`src/rtl/fetch_pkg.sv`:
```
// Shared types and defaults for the instruction fetch path.
package fetch_pkg;

    localparam int          DEFAULT_ADDR_W   = 32;
    localparam int          DEFAULT_INSTR_W  = 32;
    localparam int          DEFAULT_DEPTH    = 4;
    localparam logic [31:0] DEFAULT_RESET_PC = 32'h0000_0000;
    localparam int          DEFAULT_PC_STEP  = 4;

    typedef struct packed {
        logic [DEFAULT_ADDR_W-1:0]  pc;
        logic [DEFAULT_INSTR_W-1:0] instr;
    } fetch_entry_t;

    // Occupancy must be able to represent DEPTH itself, hence the extra bit.
    function automatic int cnt_width(input int depth);
        return $clog2(depth) + 1;
    endfunction

    typedef logic [$clog2(DEFAULT_DEPTH):0] fetch_cnt_t;

endpackage

```
`src/rtl/fetch_fifo.sv`:
```
// DEPTH-entry prefetch queue with flush; head is read combinationally.
module fetch_fifo
    import fetch_pkg::*;
#(
    parameter type T     = fetch_entry_t,
    parameter int  DEPTH = DEFAULT_DEPTH,
    parameter int  CW    = cnt_width(DEPTH)
) (
    input  logic          clk_i,
    input  logic          rst_ni,
    input  logic          push_i,
    input  logic          pop_i,
    input  logic          flush_i,
    input  T              wdata_i,
    output logic [CW-1:0] count_o,
    output T              head_o
);

    localparam int PW = $clog2(DEPTH);

    T              mem_q [DEPTH];
    logic [PW-1:0] rd_q, wr_q;
    logic [CW-1:0] count_q;
    logic          do_push, do_pop;

    assign do_pop  = pop_i && (count_q != '0);
    assign do_push = push_i && ((count_q != CW'(DEPTH)) || do_pop);

    always_ff @(posedge clk_i or negedge rst_ni) begin
        if (!rst_ni) begin
            rd_q    <= '0;
            wr_q    <= '0;
            count_q <= '0;
        end else if (flush_i) begin
            rd_q    <= '0;
            wr_q    <= '0;
            count_q <= '0;
        end else begin
            if (do_push) wr_q <= wr_q + PW'(1);
            if (do_pop)  rd_q <= rd_q + PW'(1);
            count_q <= count_q + CW'(do_push) - CW'(do_pop);
        end
    end

    // Payload storage carries no reset; validity is tracked by count_q alone.
    always_ff @(posedge clk_i) begin
        if (do_push && !flush_i) mem_q[wr_q] <= wdata_i;
    end

    assign count_o = count_q;
    assign head_o  = mem_q[rd_q];

endmodule

```
`src/rtl/fetch_unit.sv`:
```
// PC generation, credit-based issue to 1-cycle imem, prefetch queue to decode.
// Optional FETCH_PERF_EN adds popped/flushed performance counters.
module fetch_unit
    import fetch_pkg::*;
#(
    parameter int                       ADDRESS_WIDTH = DEFAULT_ADDR_W,
    parameter int                       INSTR_WIDTH   = DEFAULT_INSTR_W,
    parameter int                       DEPTH         = DEFAULT_DEPTH,
    parameter logic [ADDRESS_WIDTH-1:0] RESET_PC      = ADDRESS_WIDTH'(DEFAULT_RESET_PC),
    parameter int                       PC_STEP       = DEFAULT_PC_STEP
) (
    input  logic                     clk,
    input  logic                     rst,
    output logic                     imem_req,
    output logic [ADDRESS_WIDTH-1:0] imem_addr,
    input  logic [INSTR_WIDTH-1:0]   imem_rdata,
    input  logic                     redirect_valid,
    input  logic [ADDRESS_WIDTH-1:0] redirect_pc,
    output logic                     out_valid,
    input  logic                     out_ready,
    output logic [INSTR_WIDTH-1:0]   out_instr,
    output logic [ADDRESS_WIDTH-1:0] out_pc,
    output logic                     busy
`ifdef FETCH_PERF_EN
    ,
    output logic [31:0]              perf_fetched,
    output logic [31:0]              perf_flushed
`endif
);

    typedef struct packed {
        logic [ADDRESS_WIDTH-1:0] pc;
        logic [INSTR_WIDTH-1:0]   instr;
    } entry_t;

    localparam int CW = cnt_width(DEPTH);

    logic [ADDRESS_WIDTH-1:0] pc_q, pc_d, tag_q;
    logic                     inflight_q;
    logic                     issue, push, pop;
    logic [CW-1:0]            count;
    logic [CW:0]              credit;
    entry_t                   head, wdata;

    // The pending response holds a slot, so a full queue plus in-flight never overflows.
    assign credit = {1'b0, count} + (CW+1)'(inflight_q);
    assign issue  = rst && !redirect_valid && (credit < (CW+1)'(DEPTH));
    assign push   = inflight_q && !redirect_valid;
    assign pop    = out_valid && out_ready && !redirect_valid;
    assign wdata  = '{pc: tag_q, instr: imem_rdata};

    always_comb begin
        pc_d = pc_q;
        if (redirect_valid) pc_d = redirect_pc;
        else if (issue)     pc_d = pc_q + ADDRESS_WIDTH'(PC_STEP);
    end

    always_ff @(posedge clk or negedge rst) begin
        if (!rst) begin
            pc_q       <= RESET_PC;
            tag_q      <= '0;
            inflight_q <= 1'b0;
        end else begin
            pc_q       <= pc_d;
            inflight_q <= issue;
            if (issue) tag_q <= pc_q;
        end
    end

    fetch_fifo #(
        .T     (entry_t),
        .DEPTH (DEPTH),
        .CW    (CW)
    ) u_fifo (
        .clk_i   (clk),
        .rst_ni  (rst),
        .push_i  (push),
        .pop_i   (pop),
        .flush_i (redirect_valid),
        .wdata_i (wdata),
        .count_o (count),
        .head_o  (head)
    );

    assign imem_req  = issue;
    assign imem_addr = pc_q;
    assign out_valid = (count != '0);
    assign out_pc    = out_valid ? head.pc    : '0;
    assign out_instr = out_valid ? head.instr : '0;
    assign busy      = out_valid || inflight_q;

`ifdef FETCH_PERF_EN
    logic [31:0] fetched_q, flushed_q;

    always_ff @(posedge clk or negedge rst) begin
        if (!rst) begin
            fetched_q <= '0;
            flushed_q <= '0;
        end else begin
            if (pop)            fetched_q <= fetched_q + 32'd1;
            if (redirect_valid) flushed_q <= flushed_q + 32'(credit);
        end
    end

    assign perf_fetched = fetched_q;
    assign perf_flushed = flushed_q;
`endif

endmodule

```
`config.mk`:
```
export PLATFORM = ihp-sg13g2
export DESIGN_NAME = fetch_unit
export DESIGN_NICKNAME = d
export VERILOG_FILES = /design/src/rtl/fetch_pkg.sv /design/src/rtl/fetch_fifo.sv /design/src/rtl/fetch_unit.sv
export SDC_FILE = /design/constraint.sdc
export NUM_CORES = 1
export LEC_CHECK = 0
export ABC_CLOCK_PERIOD_IN_PS = 2550
export BUFFER_PORTS_ARGS = -buffer_cell sg13g2_buf_2
export CORE_UTILIZATION = 50
export CTS_BUF_LIST = sg13g2_buf_16
export CTS_CLUSTER_DIAMETER = 200
export DETAILED_ROUTE_END_ITERATION = 10
export PLACE_DENSITY_LB_ADDON = 0.3
export SETUP_SLACK_MARGIN = 0.4
export SYNTH_ARGS = -nofsm -noshare
export SYNTH_HDL_FRONTEND = slang
export SYNTH_SLANG_ARGS = --single-unit
```
`constraint.sdc`:
```
create_clock -name clk -period 2.55 [get_ports clk]
set_input_delay 0.255 -clock clk [delete_from_list [all_inputs] [get_ports clk]]
set_output_delay 0.255 -clock clk [all_outputs]
set_load 0.1 [all_outputs]
```
After elaboration in Yosys (flattened, before gate mapping)
Memory sizes are Yosys's and may differ from the RTL's.
Index checks and enable logic that the tools add are counted.
{"block": "op_classes", "addsub": 6, "n_lt_le_gt_ge": 1, "n_eq_ne": 1, "n_mux": 11, "reduce_logical": 15}
{"op": "$mux 32", "n": 4}
{"op": "$add 32x3->32 const B", "n": 1}
{"op": "$logic_and 1x1->1", "n": 8}
{"op": "$mux 2", "n": 4}
{"op": "$reduce_bool 2->1", "n": 3}
{"op": "$add 2x1->2 const B", "n": 2}
{"op": "$add 3x1->4", "n": 1}
{"op": "$lt 4x3->1 const B", "n": 1}
{"op": "$add 3x1->3", "n": 1}
{"op": "$mux 3", "n": 1}
{"op": "$ne 3x3->1 const B", "n": 1}
{"op": "$reduce_bool 3->1", "n": 1}
{"op": "$sub 3x1->3", "n": 1}
{"op": "$logic_or 1x1->1", "n": 2}
{"op": "$mux 1", "n": 2}
{"op": "$logic_not 1->1", "n": 1}
{"block": "word_totals", "ff_bits": 72, "ram_bits": 256, "input_bits": 68, "output_inout_bits": 99, "elab_cells": 41, "n_memories": 1}
{"memory": "u_fifo.mem_q", "words": 4, "word_bits": 64, "read_ports": 1, "rd_ports_with_merged_regs": 0, "wr": 1, "line": "fetch_fifo.sv:21", "text": "T mem_q [DEPTH];"}

Depth between registers and ports, before layout
Gate-level depths: netlist of run 1.
{"block": "depth", "ltp_word": 9, "mapped_depth": 8, "mapped_depth_nobuf": 4}

By module
A second synthesis of run 1 with hierarchy kept.
{"block": "hier_totals", "hier_cells": 1070, "hier_area_um2": 28191.7}
{"mod": "fetch_fifo", "n_inst": 1, "cells_each": 679, "area_each_um2": 21810.9}
{"mod": "fetch_unit", "n_inst": 1, "cells_each": 391, "area_each_um2": 6380.8}

Least setup slack after synthesis of run 1
Ideal clock, no wire load.
{"block": "synth_timing", "kind": "register to register", "start": "register pc_q[15] (netlist: imem_addr[15])", "end": "register pc_q[31] (netlist: imem_addr[31])", "setup_ns": 0.122, "arrival_ns": 1.487, "required_ns": 2.428, "path_slack_ns": 0.941, "stages_incl_launch_ff": 7, "path_buffers": 2, "period_less_slack_ns": 1.609, "cell_sequence": "dfrbpq_1 -> buf_8 -> nand4_1 -> or3_2 -> buf_4 -> nor4_1 -> mux2_1"}
{"block": "synth_via", "elab_chain_cells": 3}
{"element": "start: declaration", "line": "fetch_unit.sv:38", "text": "logic [ADDRESS_WIDTH-1:0] pc_q, pc_d, tag_q;"}
{"element": "start signal: assignment", "line": "fetch_unit.sv:64", "text": "pc_q <= pc_d;"}
{"element": "$add 32x3->32", "line": "fetch_unit.sv:55", "text": "else if (issue) pc_d = pc_q + ADDRESS_WIDTH'(PC_STEP);"}
{"element": "$mux 32", "line": "fetch_unit.sv:55"}
{"element": "$mux 32", "line": "fetch_unit.sv:54", "text": "if (redirect_valid) pc_d = redirect_pc;"}
No other way between the ends. The select of a mux whose other input is x is not followed.
A chain may end at the register's enable or synchronous reset.

Worst setup path after layout of run 1
{"block": "layout_timing", "start": "register u_fifo.rd_q[0]", "end": "output port out_pc[29]"}
{"block": "layout_via", "elab_chain_cells": 2}
{"element": "start: declaration", "line": "fetch_fifo.sv:22", "text": "logic [PW-1:0] rd_q, wr_q;"}
{"element": "start signal: assignment", "line": "fetch_fifo.sv:40", "text": "if (do_pop) rd_q <= rd_q + PW'(1);"}
{"element": "$mem_v2 4x64"}
{"element": "$mux 32", "line": "fetch_unit.sv:88", "text": "assign out_pc = out_valid ? head.pc : '0;"}
{"element": "end: declaration", "line": "fetch_unit.sv:22", "text": "output logic [ADDRESS_WIDTH-1:0] out_pc,"}
No other way between the ends.

==> flow_summary.ini, run 1 <==
[pwr]
p_leak_nw = 1600
ir_drop_mv = 5.13
p_per_area_nw_per_um2 = 468

[worst_hold_path]
min_path_type = in2reg

[synth]
synthCells = 1106
yosysTopAreaCell = dfrbpq_1
ys_seq_area_frac = 0.575
avgSynthCellArea_um2 = 25.3
yosys_warnings = 1
syn-cell-area_um2 = 28000
synth.top_cell.area_share = 0.575
synthTopCellsByArea = dfrbpq_1 (57%), mux2_1 (19%), mux4_1 (8.7%)
synth-seq-cells = 328
ys_types = 34

[placed_design]
gp_congestion = 0.533
dp_hpwl_um = 37600
place_ws_ns = 0.711
port_buffers = 166

[sta]
skew_ns = 0.00555
finalCritPeriodShare = 0.773
min_period_ns = 1.97
rsz0062_at_grt = no
hold_violations = 0
drv_fanout = 0
relSlewSlack = 0.820
setup_ws_ns = 0.580
finalSetupTns_ns = 0
worst_slew_pin_slew_ns = 0.452
clock.fmax_mhz = 508
setup_viol = 0
maxSlewViolCount = 0

[global_route]
grt_use_total = 0.0875
grt_pass1_wl_um = 76400
grt_pass1_vias = 10487
grt_max_degree = 9
overflow = 0
antenna_found_initial = 0

[worst_setup_path]
worstPathArrival_ns = 1.72
critical_path.max_stage_delay_ns = 0.33
crit_buf_inv = 3
crit_path_frequent_cell = buf_2
cp_top_family = buffers and inverters
worst_path_max_delay_cell = mux4_1
crit_path_cell_trace = buf_2 > buf_2 > mux4_1 > and2_1 > buf_2
critPathRequiredTime_ns = 2.30
worstSetupEndpointType = primary output
critPathKind = reg2out
critPathLaunchType = flip-flop
crit_fanout = 8

[final_layout]
drive_gt1_frac = 0.149
mostFrequentLayoutCell = dfrbpq_1
finalNetCount = 1672
n_antenna_cell = 0
final_cell_mix = dfrbpq_1 (328), mux2_1 (292), tiehi (256), buf_2 (179), buf_1 (106)
area_growth_pct = 20.7
multi_input_area_um2 = 10700
nFillCells = 2606
regArea_um2 = 16100

[floorplan]
taps = 0
rows = 62
start_util = 0.505
fp.dieW_um = 271
die_h_um = 271
core_um2 = 55300
ioPinCount = 167
die_area_um2 = 73700

[clocking]
cts_setup_buffers = 0
insertion_delay_ns = 0.27
cts_buffers = 50
cts_tree = built
clk_pin_slew_worst_paths_ns = 0.02
htreeDepth = 3
root_buffer = buf_16
cts_num_sinks = 328
max-clock-path-buffers = 3

[detailed_routing]
wl_per_cell_um = 30.8
drcViolationCount = 0
drt_iter0_markers = 480
vias = 9665
drt_first_pass_iters = 4
via_per_inst = 6.01
drt-total-wl_um = 49500
ant_nets = 0

[flow_run]
drv_cap = 0

[run_status]
status = finished clean
[layer usage]
metal | vias up | routed length, um | track usage
Metal1 | 5111 | - | -
Metal2 | 4436 | 26700 | 0.216
Metal3 | 118 | 22200 | 0.141
Metal4 | 0 | 566 | 0.0000582
Metal5 | - | 0 | 0
[worst register-to-register path, delay by kind of cell (launching register included)]
family	cells	stage delay, ns
buffers and inverters	3	0.70
multiplexers	1	0.21
AO/OA/AOI/OAI	1	0.17
flip-flops	1	0.24
AND/OR/NAND/NOR	2	0.39
[power by group]
group,switching [mW],internal (mW),total (mW)
logic,1.21,1.02,2.23
clock network,1.54,3.25,4.79
registers,0.475,8.30,8.78
[state kept, by name, summed over array words and instances, names as in the netlist]
| name | count |
|---|---|
| imem_addr | 32 |
| inflight_q | 1 |
| tag_q | 32 |
| u_fifo.count_o | 3 |
| u_fifo.mem_q | 256 |
| u_fifo.rd_q | 2 |
| u_fifo.wr_q | 2 |
[synthesized netlist by cell type]
| cell type | count |
|---|---|
| nor4_1 | 10 |
| buf_2 | 21 |
| nand4_1 | 18 |
| buf_1 | 41 |
| a22oi_1 | 19 |
| dfrbpq_1 | 328 |
| tiehi | 1 |
| nor2b_2 | 1 |
| buf_8 | 10 |
| nand2b_1 | 5 |
| nand2_1 | 32 |
| or4_1 | 9 |
| xor2_1 | 5 |
| or2_1 | 1 |
| inv_1 | 14 |
| a21o_1 | 4 |
| mux2_1 | 292 |
| o21ai_1 | 29 |
| nand3_1 | 37 |
| a21oi_1 | 7 |
| and3_1 | 2 |
| nor3_1 | 8 |
| nor2b_1 | 17 |
| and4_1 | 5 |
| a221oi_1 | 3 |
| xnor2_1 | 2 |
| or3_1 | 3 |
| nand3b_1 | 1 |
| buf_4 | 23 |
| nor2_1 | 23 |
| nor4_2 | 1 |
| mux4_1 | 64 |
| and2_1 | 69 |
| or3_2 | 1 |
[final cells by class]
type,instances,area share
Multi-Input combinational cell,668,0.318
Sequential cell,328,0.476
Timing Repair Buffer,286,0.0714
Clock buffer,57,0.0766
Tie cell,256,0.0551
Inverter,14,0.00226
[final timing paths]
| check | startpoint | end | slack, ns | cells after the start |
|---|---|---|---|---|
| min in group asynchronous | rst | imem_addr[13]$_DFFE_PN0P_ | 0.17 | 1 |
| setup reg to reg | u_fifo.count_o[2]$_DFF_PN0_ | u_fifo.mem_q[1][62]$_DFFE_PP_ | 0.72 | 7 |
| hold / removal | redirect_pc[4] | imem_addr[4]$_DFFE_PN0P_ | 0.15 | 3 |
| setup / recovery | u_fifo.rd_q[0]$_DFFE_PN0P_ | out_pc[29] | 0.58 | 5 |
| hold reg to reg | u_fifo.mem_q[3][55]$_DFFE_PP_ | u_fifo.mem_q[3][55]$_DFFE_PP_ | 0.31 | 1 |
| max in group asynchronous | rst | tag_q[24]$_DFFE_PN0P_ | 0.98 | 7 |
[stage by stage]
step	instance area [um^2]	std cells	utilization	hold WS (ns)	total power, mW
floorplan	29800	1361	-	0.299	10.5
global placement	31100	1552	0.563	0.308	11.0
detailed placement	31100	1552	0.563	0.310	11.1
CTS	33700	1609	0.610	0.118	15.9
global route	33700	1609	0.610	0.131	16.3
finish	33700	1609	0.610	0.153	15.8
[logic make-up (layout without fill, tap and decap cells)]
logic type                Yosys count  after routing  share of synthesized area
xor gates and xnor gates            7              7                    0.00364
buffers and inverters             109            357                     0.0406
AOI/OAI and AO/OA                  62             62                     0.0224
and+or+nand+nor                   243            243                     0.0814
muxes                             356            356                      0.277
DFF                               328            328                      0.575
other                               1            256                   0.000260
[what timing repair did]
item	in CTS	in global routing
gates resized for setup	0	1
hold buffers	0	0
endpoints found under the setup margin	0	1
(Power assumes the default switching activity.)
==> run 2: changes to the inputs <==
Settings changed: ABC_AREA from default to 1, ABC_CLOCK_PERIOD_IN_PS 2550 to 2000.
Clock period 2.55 ns to 2 ns, I/O delays scaled along.
==> run 2 against run 1 <==
- hold slack worse by 0.052 ns
- final area grew 12%
- first-iteration DRC count up 38%
- non-clock buffer count up 139
- routed wire length is 12% higher
- count of clock-buffer cells in the layout unchanged
- cell count is 48% higher
- area after synthesis shrank 0.31%
- worst setup slack got worse by 0.54 ns
- critical path type is now reg2reg
- highest routed layer is now Metal5
==> flow_summary.ini, run 2 <==
[synth]
synthTopCellsByArea = dfrbpq_1 (58%), o21ai_1 (12%), nand2_1 (8.5%)
synth_xor_area_frac = 0.00625
synthCells = 1772
yosysMostFrequentCell = o21ai_1
yosys_warnings = 1
synth.top_cell.area_share = 0.577
synth_mux_area_frac = 0
avgSynthCellArea_um2 = 15.7
ys_seq_area_frac = 0.577
ys_types = 25
synth-compound-area-share = 0.178
yosysTopAreaCell = dfrbpq_1
yosys.area_share.simple = 0.172
synth_flop_cell = dfrbpq_1
synth_common_cells = o21ai_1 (369), dfrbpq_1 (328), nand2_1 (325)
synth-seq-cells = 328
synth_comb_area_leader = compound AO/OA/AOI/OAI gates
syn-cell-area_um2 = 27900

[global_route]
grt-busiest-layer = Metal2
grt_pass1_vias = 13760
grtUsagemetal2 = 0.235
grt_max_degree = 9
overflow = 0
metal4_usage = 0.000234
grt_use_total = 0.0977
grt_util_metal3 = 0.162
grt_pass1_wl_um = 88100
antenna_found_initial = 0

[sta]
rsz0062_at_grt = yes
clock.fmax_mhz = 510
worst_slew_pin_slew_ns = 0.299
hold_violations = 0
setup_ws_ns = 0.0388
finalSetupTns_ns = 0
setup_viol = 0
finalCritPeriodShare = 0.981
relSlewSlack = 0.881
drv_fanout = 0
min_period_ns = 1.96
maxSlewViolCount = 0
skew_ns = 0.00720

[placed_design]
port_buffers = 166
place_ws_ns = -0.000299
gp_congestion = 0.530
dp_hpwl_um = 41900

[pwr]
p_clk_frac = 0.213
ir_drop_mv = 8.75
p_per_area_nw_per_um2 = 758
sw_frac_of_total = 0.306
finalPower_mw = 28.8
p_seq_frac = 0.419
p_int_mw = 20.0
p_sw_mw = 8.81
p_comb_frac = 0.369
p_leak_nw = 1400

[final_layout]
drive_gt1_frac = 0.172
final_cell_mix = o21ai_1 (369), nand2_1 (319), dfrbpq_1 (319), tiehi (256), buf_1 (177)
mostFrequentLayoutCell = o21ai_1
fin_util = 0.687
largest_reg_flops = 256
multi_input_area_um2 = 10300
n_antenna_cell = 0
area_growth_pct = 36.2
regArea_um2 = 16100
finalNetCount = 2442
regMostFlops = u_fifo.mem_q
nFillCells = 2548

[floorplan]
ioPinCount = 167
die_h_um = 271
core_um2 = 55200
die_area_um2 = 73500
fp.dieW_um = 271
rows = 62
taps = 0
start_util = 0.505

[flow_run]
drv_cap = 0

[worst_setup_path]
worst_path_max_delay_cell = nand4_1
worstPathArrival_ns = 2.10
crit_fanout = 2
critPathRequiredTime_ns = 2.14
critPathKind = reg2reg
worstSetupEndpointType = flip-flop
critical_path.max_stage_delay_ns = 0.19
crit_path_cell_trace = nand3_1 > nor3_2 > nand4_1 > nor3_2 > nand4_1 > nor3_2 > nand4_1 > nor3_2 > buf_1 > buf_1 > nand4_1 > nand2_1 > buf_1 > o21ai_1
rr_worst_depth = 14
critPathLaunchType = flip-flop

[detailed_routing]
drcViolationCount = 0
drt_first_pass_iters = 5
drt-total-wl_um = 55700
wl_metal2_um = 29400
drt_iter0_markers = 660
wl_metal3_um = 25100
vias = 13225
wl_per_cell_um = 23.4
via_per_inst = 5.56
metal4_length_um = 1140
ant_nets = 0

[worst_hold_path]
hold_depth = 3
min_path_type = in2reg

[clocking]
cts_tree = built
insertion_delay_ns = 0.27
cts_num_sinks = 328
cts_buffers = 50
clk_pin_slew_worst_paths_ns = 0.02
max-clock-path-buffers = 3
root_buffer = buf_16
htreeDepth = 3

[run_status]
status = finished clean
-- run 2: worst max-delay path, delay by kind of cell (launching register included) --
kind / cells / cell delay [ns]
AOI/OAI and AO/OA: 1 / 0.06
buffers and inverters: 3 / 0.25
DFF: 1 / 0.18
and+or+nand+nor: 10 / 1.37
-- run 2: power by group through the flow --
stage                     Combinational (mW)  Clock (mW)  Sequential [mW]
after global routing                    11.2        6.37             12.2
after floorplan                         5.29           0             12.3
after global placement                  9.94           0             12.0
after detailed placement                10.1           0             12.1
after CTS                               10.4        6.15             12.0
final                                   10.6        6.11             12.0
-- run 2: through the flow --
step,std cells,area [um^2],hold WS (ns)
global placement,2297,34500,0.274
CTS,2368,37500,0.0719
finish,2379,37900,0.102
floorplan,2027,29700,0.262
global route,2379,37900,0.0852
detailed placement,2298,34500,0.278
-- run 2: path summary, 6_finish.rpt --
check                                             startpoint                           end  slack, ns
worst max-delay path                imem_addr[3]$_DFFE_PN0P_     imem_addr[30]$_DFFE_PN0P_       0.04
max in group asynchronous                                rst      imem_addr[2]$_DFFE_PN0P_       0.86
min in group asynchronous                                rst     imem_addr[27]$_DFFE_PN0P_       0.36
worst max register to register      imem_addr[3]$_DFFE_PN0P_     imem_addr[30]$_DFFE_PN0P_       0.04
worst min register to register  u_fifo.mem_q[0][7]$_DFFE_PP_  u_fifo.mem_q[0][7]$_DFFE_PP_       0.28
worst min-delay path                          redirect_pc[0]      imem_addr[0]$_DFFE_PN0P_       0.10
-- run 2: metal layers --
metal,up-vias,share of wire
Metal1,7036,-
Metal5,-,0.00016
Metal2,5973,0.53
Metal4,2,0.021
Metal3,214,0.45
-- run 2: timing repair --
item                                   CTS  global route
pin swaps                               13            24
hold buffers                             0             0
gates resized for setup                 95            78
setup buffers                           13            11
setup endpoints to repair              141           168
endpoints found under the hold margin    0             0
-- run 2: kinds of logic (layout without fill, tap and decap cells) --
group / after synthesis / after routing
other: 1 / 256
buffers and inverters: 297 / 649
AOI/OAI and AO/OA: 541 / 541
and+or+nand+nor: 593 / 593
xor gates and xnor gates: 12 / 12
DFF: 328 / 328
-- run 2: final cells by class --
cell class                      count  share of cell area
Sequential cell                   328               0.424
Multi-Input combinational cell   1146               0.272
Timing Repair Buffer              425               0.162
Clock buffer                       57              0.0681
Tie cell                          256              0.0490
Inverter                          167              0.0244
==> run 3: changes to the inputs <==
Settings changed: ABC_CLOCK_PERIOD_IN_PS 2000 to 1600.
Clock period 2 ns to 1.6 ns, I/O delays scaled along.
==> run 3 against run 2 <==
- the run now ends with setup timing unresolved
- largest cell class unchanged
- sequential power rose by 27%
- first-iteration DRC count rose by 68%
- clock skew rose by 0.0042 ns
- routed wire length rose by 37%
- maximum frequency fell by 0.44%
- clock power rose by 27%
==> flow_summary.ini, run 3 (synthesized netlist as in run 2, its figures left out) <==
[clocking]
clk_pin_slew_worst_paths_ns = 0.02
max-clock-path-buffers = 3
holdBufCountCts = 0
htreeDepth = 3
insertion_delay_ns = 0.27
cts_tree = built
cts_num_sinks = 328
cts_buffers = 50
root_buffer = buf_16

[floorplan]
start_util = 0.505
ioPinCount = 167
die_area_um2 = 73500
core_um2 = 55200
die_h_um = 271
fp.dieW_um = 271
taps = 0
rows = 62

[detailed_routing]
drt_first_pass_iters = 5
vias = 15378
ant_nets = 0
drt_iter0_markers = 1108
drcViolationCount = 0
wl_per_cell_um = 30.4
drt-total-wl_um = 76000
via_per_inst = 6.15

[final_layout]
final_cell_mix = o21ai_1 (369), dfrbpq_1 (317), buf_16 (277), tiehi (256), nand2_1 (215)
nFillCells = 1572
largest_reg_flops = 256
drive_gt1_frac = 0.300
finalNetCount = 2563
fin_util = 0.835
mostFrequentLayoutCell = o21ai_1
regMostFlops = u_fifo.mem_q
area_growth_pct = 65.6
n_antenna_cell = 0

[pwr]
finalPower_mw = 39.8
ir_drop_mv = 15.1
p_per_area_nw_per_um2 = 861
p_leak_nw = 1180

[global_route]
grt_pass1_vias = 14235
overflow = 0
grt_pass1_wl_um = 97700
grt_use_total = 0.110
grt_max_degree = 9
antenna_found_initial = 0

[sta]
hold_violations = 0
drv_fanout = 0
worst_slew_pin_slew_ns = 0.252
clock.fmax_mhz = 508
setup_ws_ns = -0.370
maxSlewViolCount = 0
setup_viol = 18
rsz0062_at_grt = yes
min_period_ns = 1.97
skew_ns = 0.0114
relSlewSlack = 0.899
finalCritPeriodShare = 1.23

[run_status]
violations = setup timing
status = finished, violations left

[worst_setup_path]
worstSetupEndpointType = flip-flop
crit_fanout = 5
critPathKind = reg2reg
critPathLaunchType = flip-flop
rrSetupSlack_ns = -0.37
worstPathArrival_ns = 2.12
critPathRequiredTime_ns = 1.75

[placed_design]
dp_hpwl_um = 41100
port_buffers = 166
gp_congestion = 0.529

[flow_run]
drv_cap = 0

[worst_hold_path]
min_path_type = in2reg
[run 3: cell types whose count changed in the layout (fill, tap and decap cells not counted), sizes merged]
| cell | previous run | this run |
|---|---|---|
| buf | 482 | 603 |
[run 3: power breakdown]
part           switching, mW  internal, mW
sequential             0.985          14.3
clock                   2.55          5.18
combinational           8.89          7.88
[run 3: stage by stage]
stage	hold slack [ns]	cells	instance area [um^2]	TNS (ns)	setup WS, ns
final	0.0586	2500	46100	-3.53	-0.370
after floorplan	0.257	2027	30300	-6.35	-0.666
after detailed placement	0.279	2311	35100	-3.02	-0.415
after global routing	0.0312	2500	46100	-7.25	-0.554
after global placement	0.274	2311	35100	-1.58	-0.245
after CTS	0.0322	2436	42400	-2.78	-0.344
[run 3: critical path: stages, from the launching register on]
cell and delay, ns:
dfrbpq_2 0.18, nand3_1 0.11, nor3_2 0.12, nand4_1 0.12, buf_2 0.11, nor3_2 0.10, nand4_1 0.18, nor3_2 0.14
nand4_1 0.17, nor3_2 0.13, inv_2 0.06, nor2_2 0.13, buf_1 0.11, nand3_1 0.08, nand3_1 0.07, nand2_1 0.04
[run 3: worst paths after layout]
check | start | end | cells past startpoint
hold reg to reg | tag_q[25]$_DFFE_PN0P_ | tag_q[25]$_DFFE_PN0P_ | 2
hold / removal | redirect_pc[0] | imem_addr[0]$_DFFE_PN0P_ | 3
setup reg to reg | imem_addr[3]$_DFFE_PN0P_ | imem_addr[26]$_DFFE_PN0P_ | 15
min in group asynchronous | rst | imem_addr[22]$_DFFE_PN0P_ | 2
setup / recovery | imem_addr[3]$_DFFE_PN0P_ | imem_addr[26]$_DFFE_PN0P_ | 15
max in group asynchronous | rst | u_fifo.count_o[2]$_DFF_PN0_ | 4
[run 3: area by class of cell]
| type | count | area [um^2] | area share |
|---|---|---|---|
| timing repair buffer | 546 | 13700 | 0.296 |
| multi-input combinational | 1146 | 11000 | 0.238 |
| tie | 256 | 1860 | 0.0403 |
| sequential | 328 | 16100 | 0.349 |
| clock buffer | 57 | 2590 | 0.0560 |
| inverter | 167 | 956 | 0.0207 |
[run 3: routing by layer]
layer | track usage | wire length [um] | share of wire
Metal2 | 0.282 | 41300 | 0.54
Metal3 | 0.167 | 30000 | 0.40
Metal4 | 0.00216 | 4680 | 0.061
Metal5 | 0 | 7 | 0.000092
[run 3: repair_timing]
action / in CTS / in global routing
pin swaps: 88 / 91
setup endpoints to repair: 350 / 375
setup buffers: 68 / 64
gates resized for setup: 482 / 369
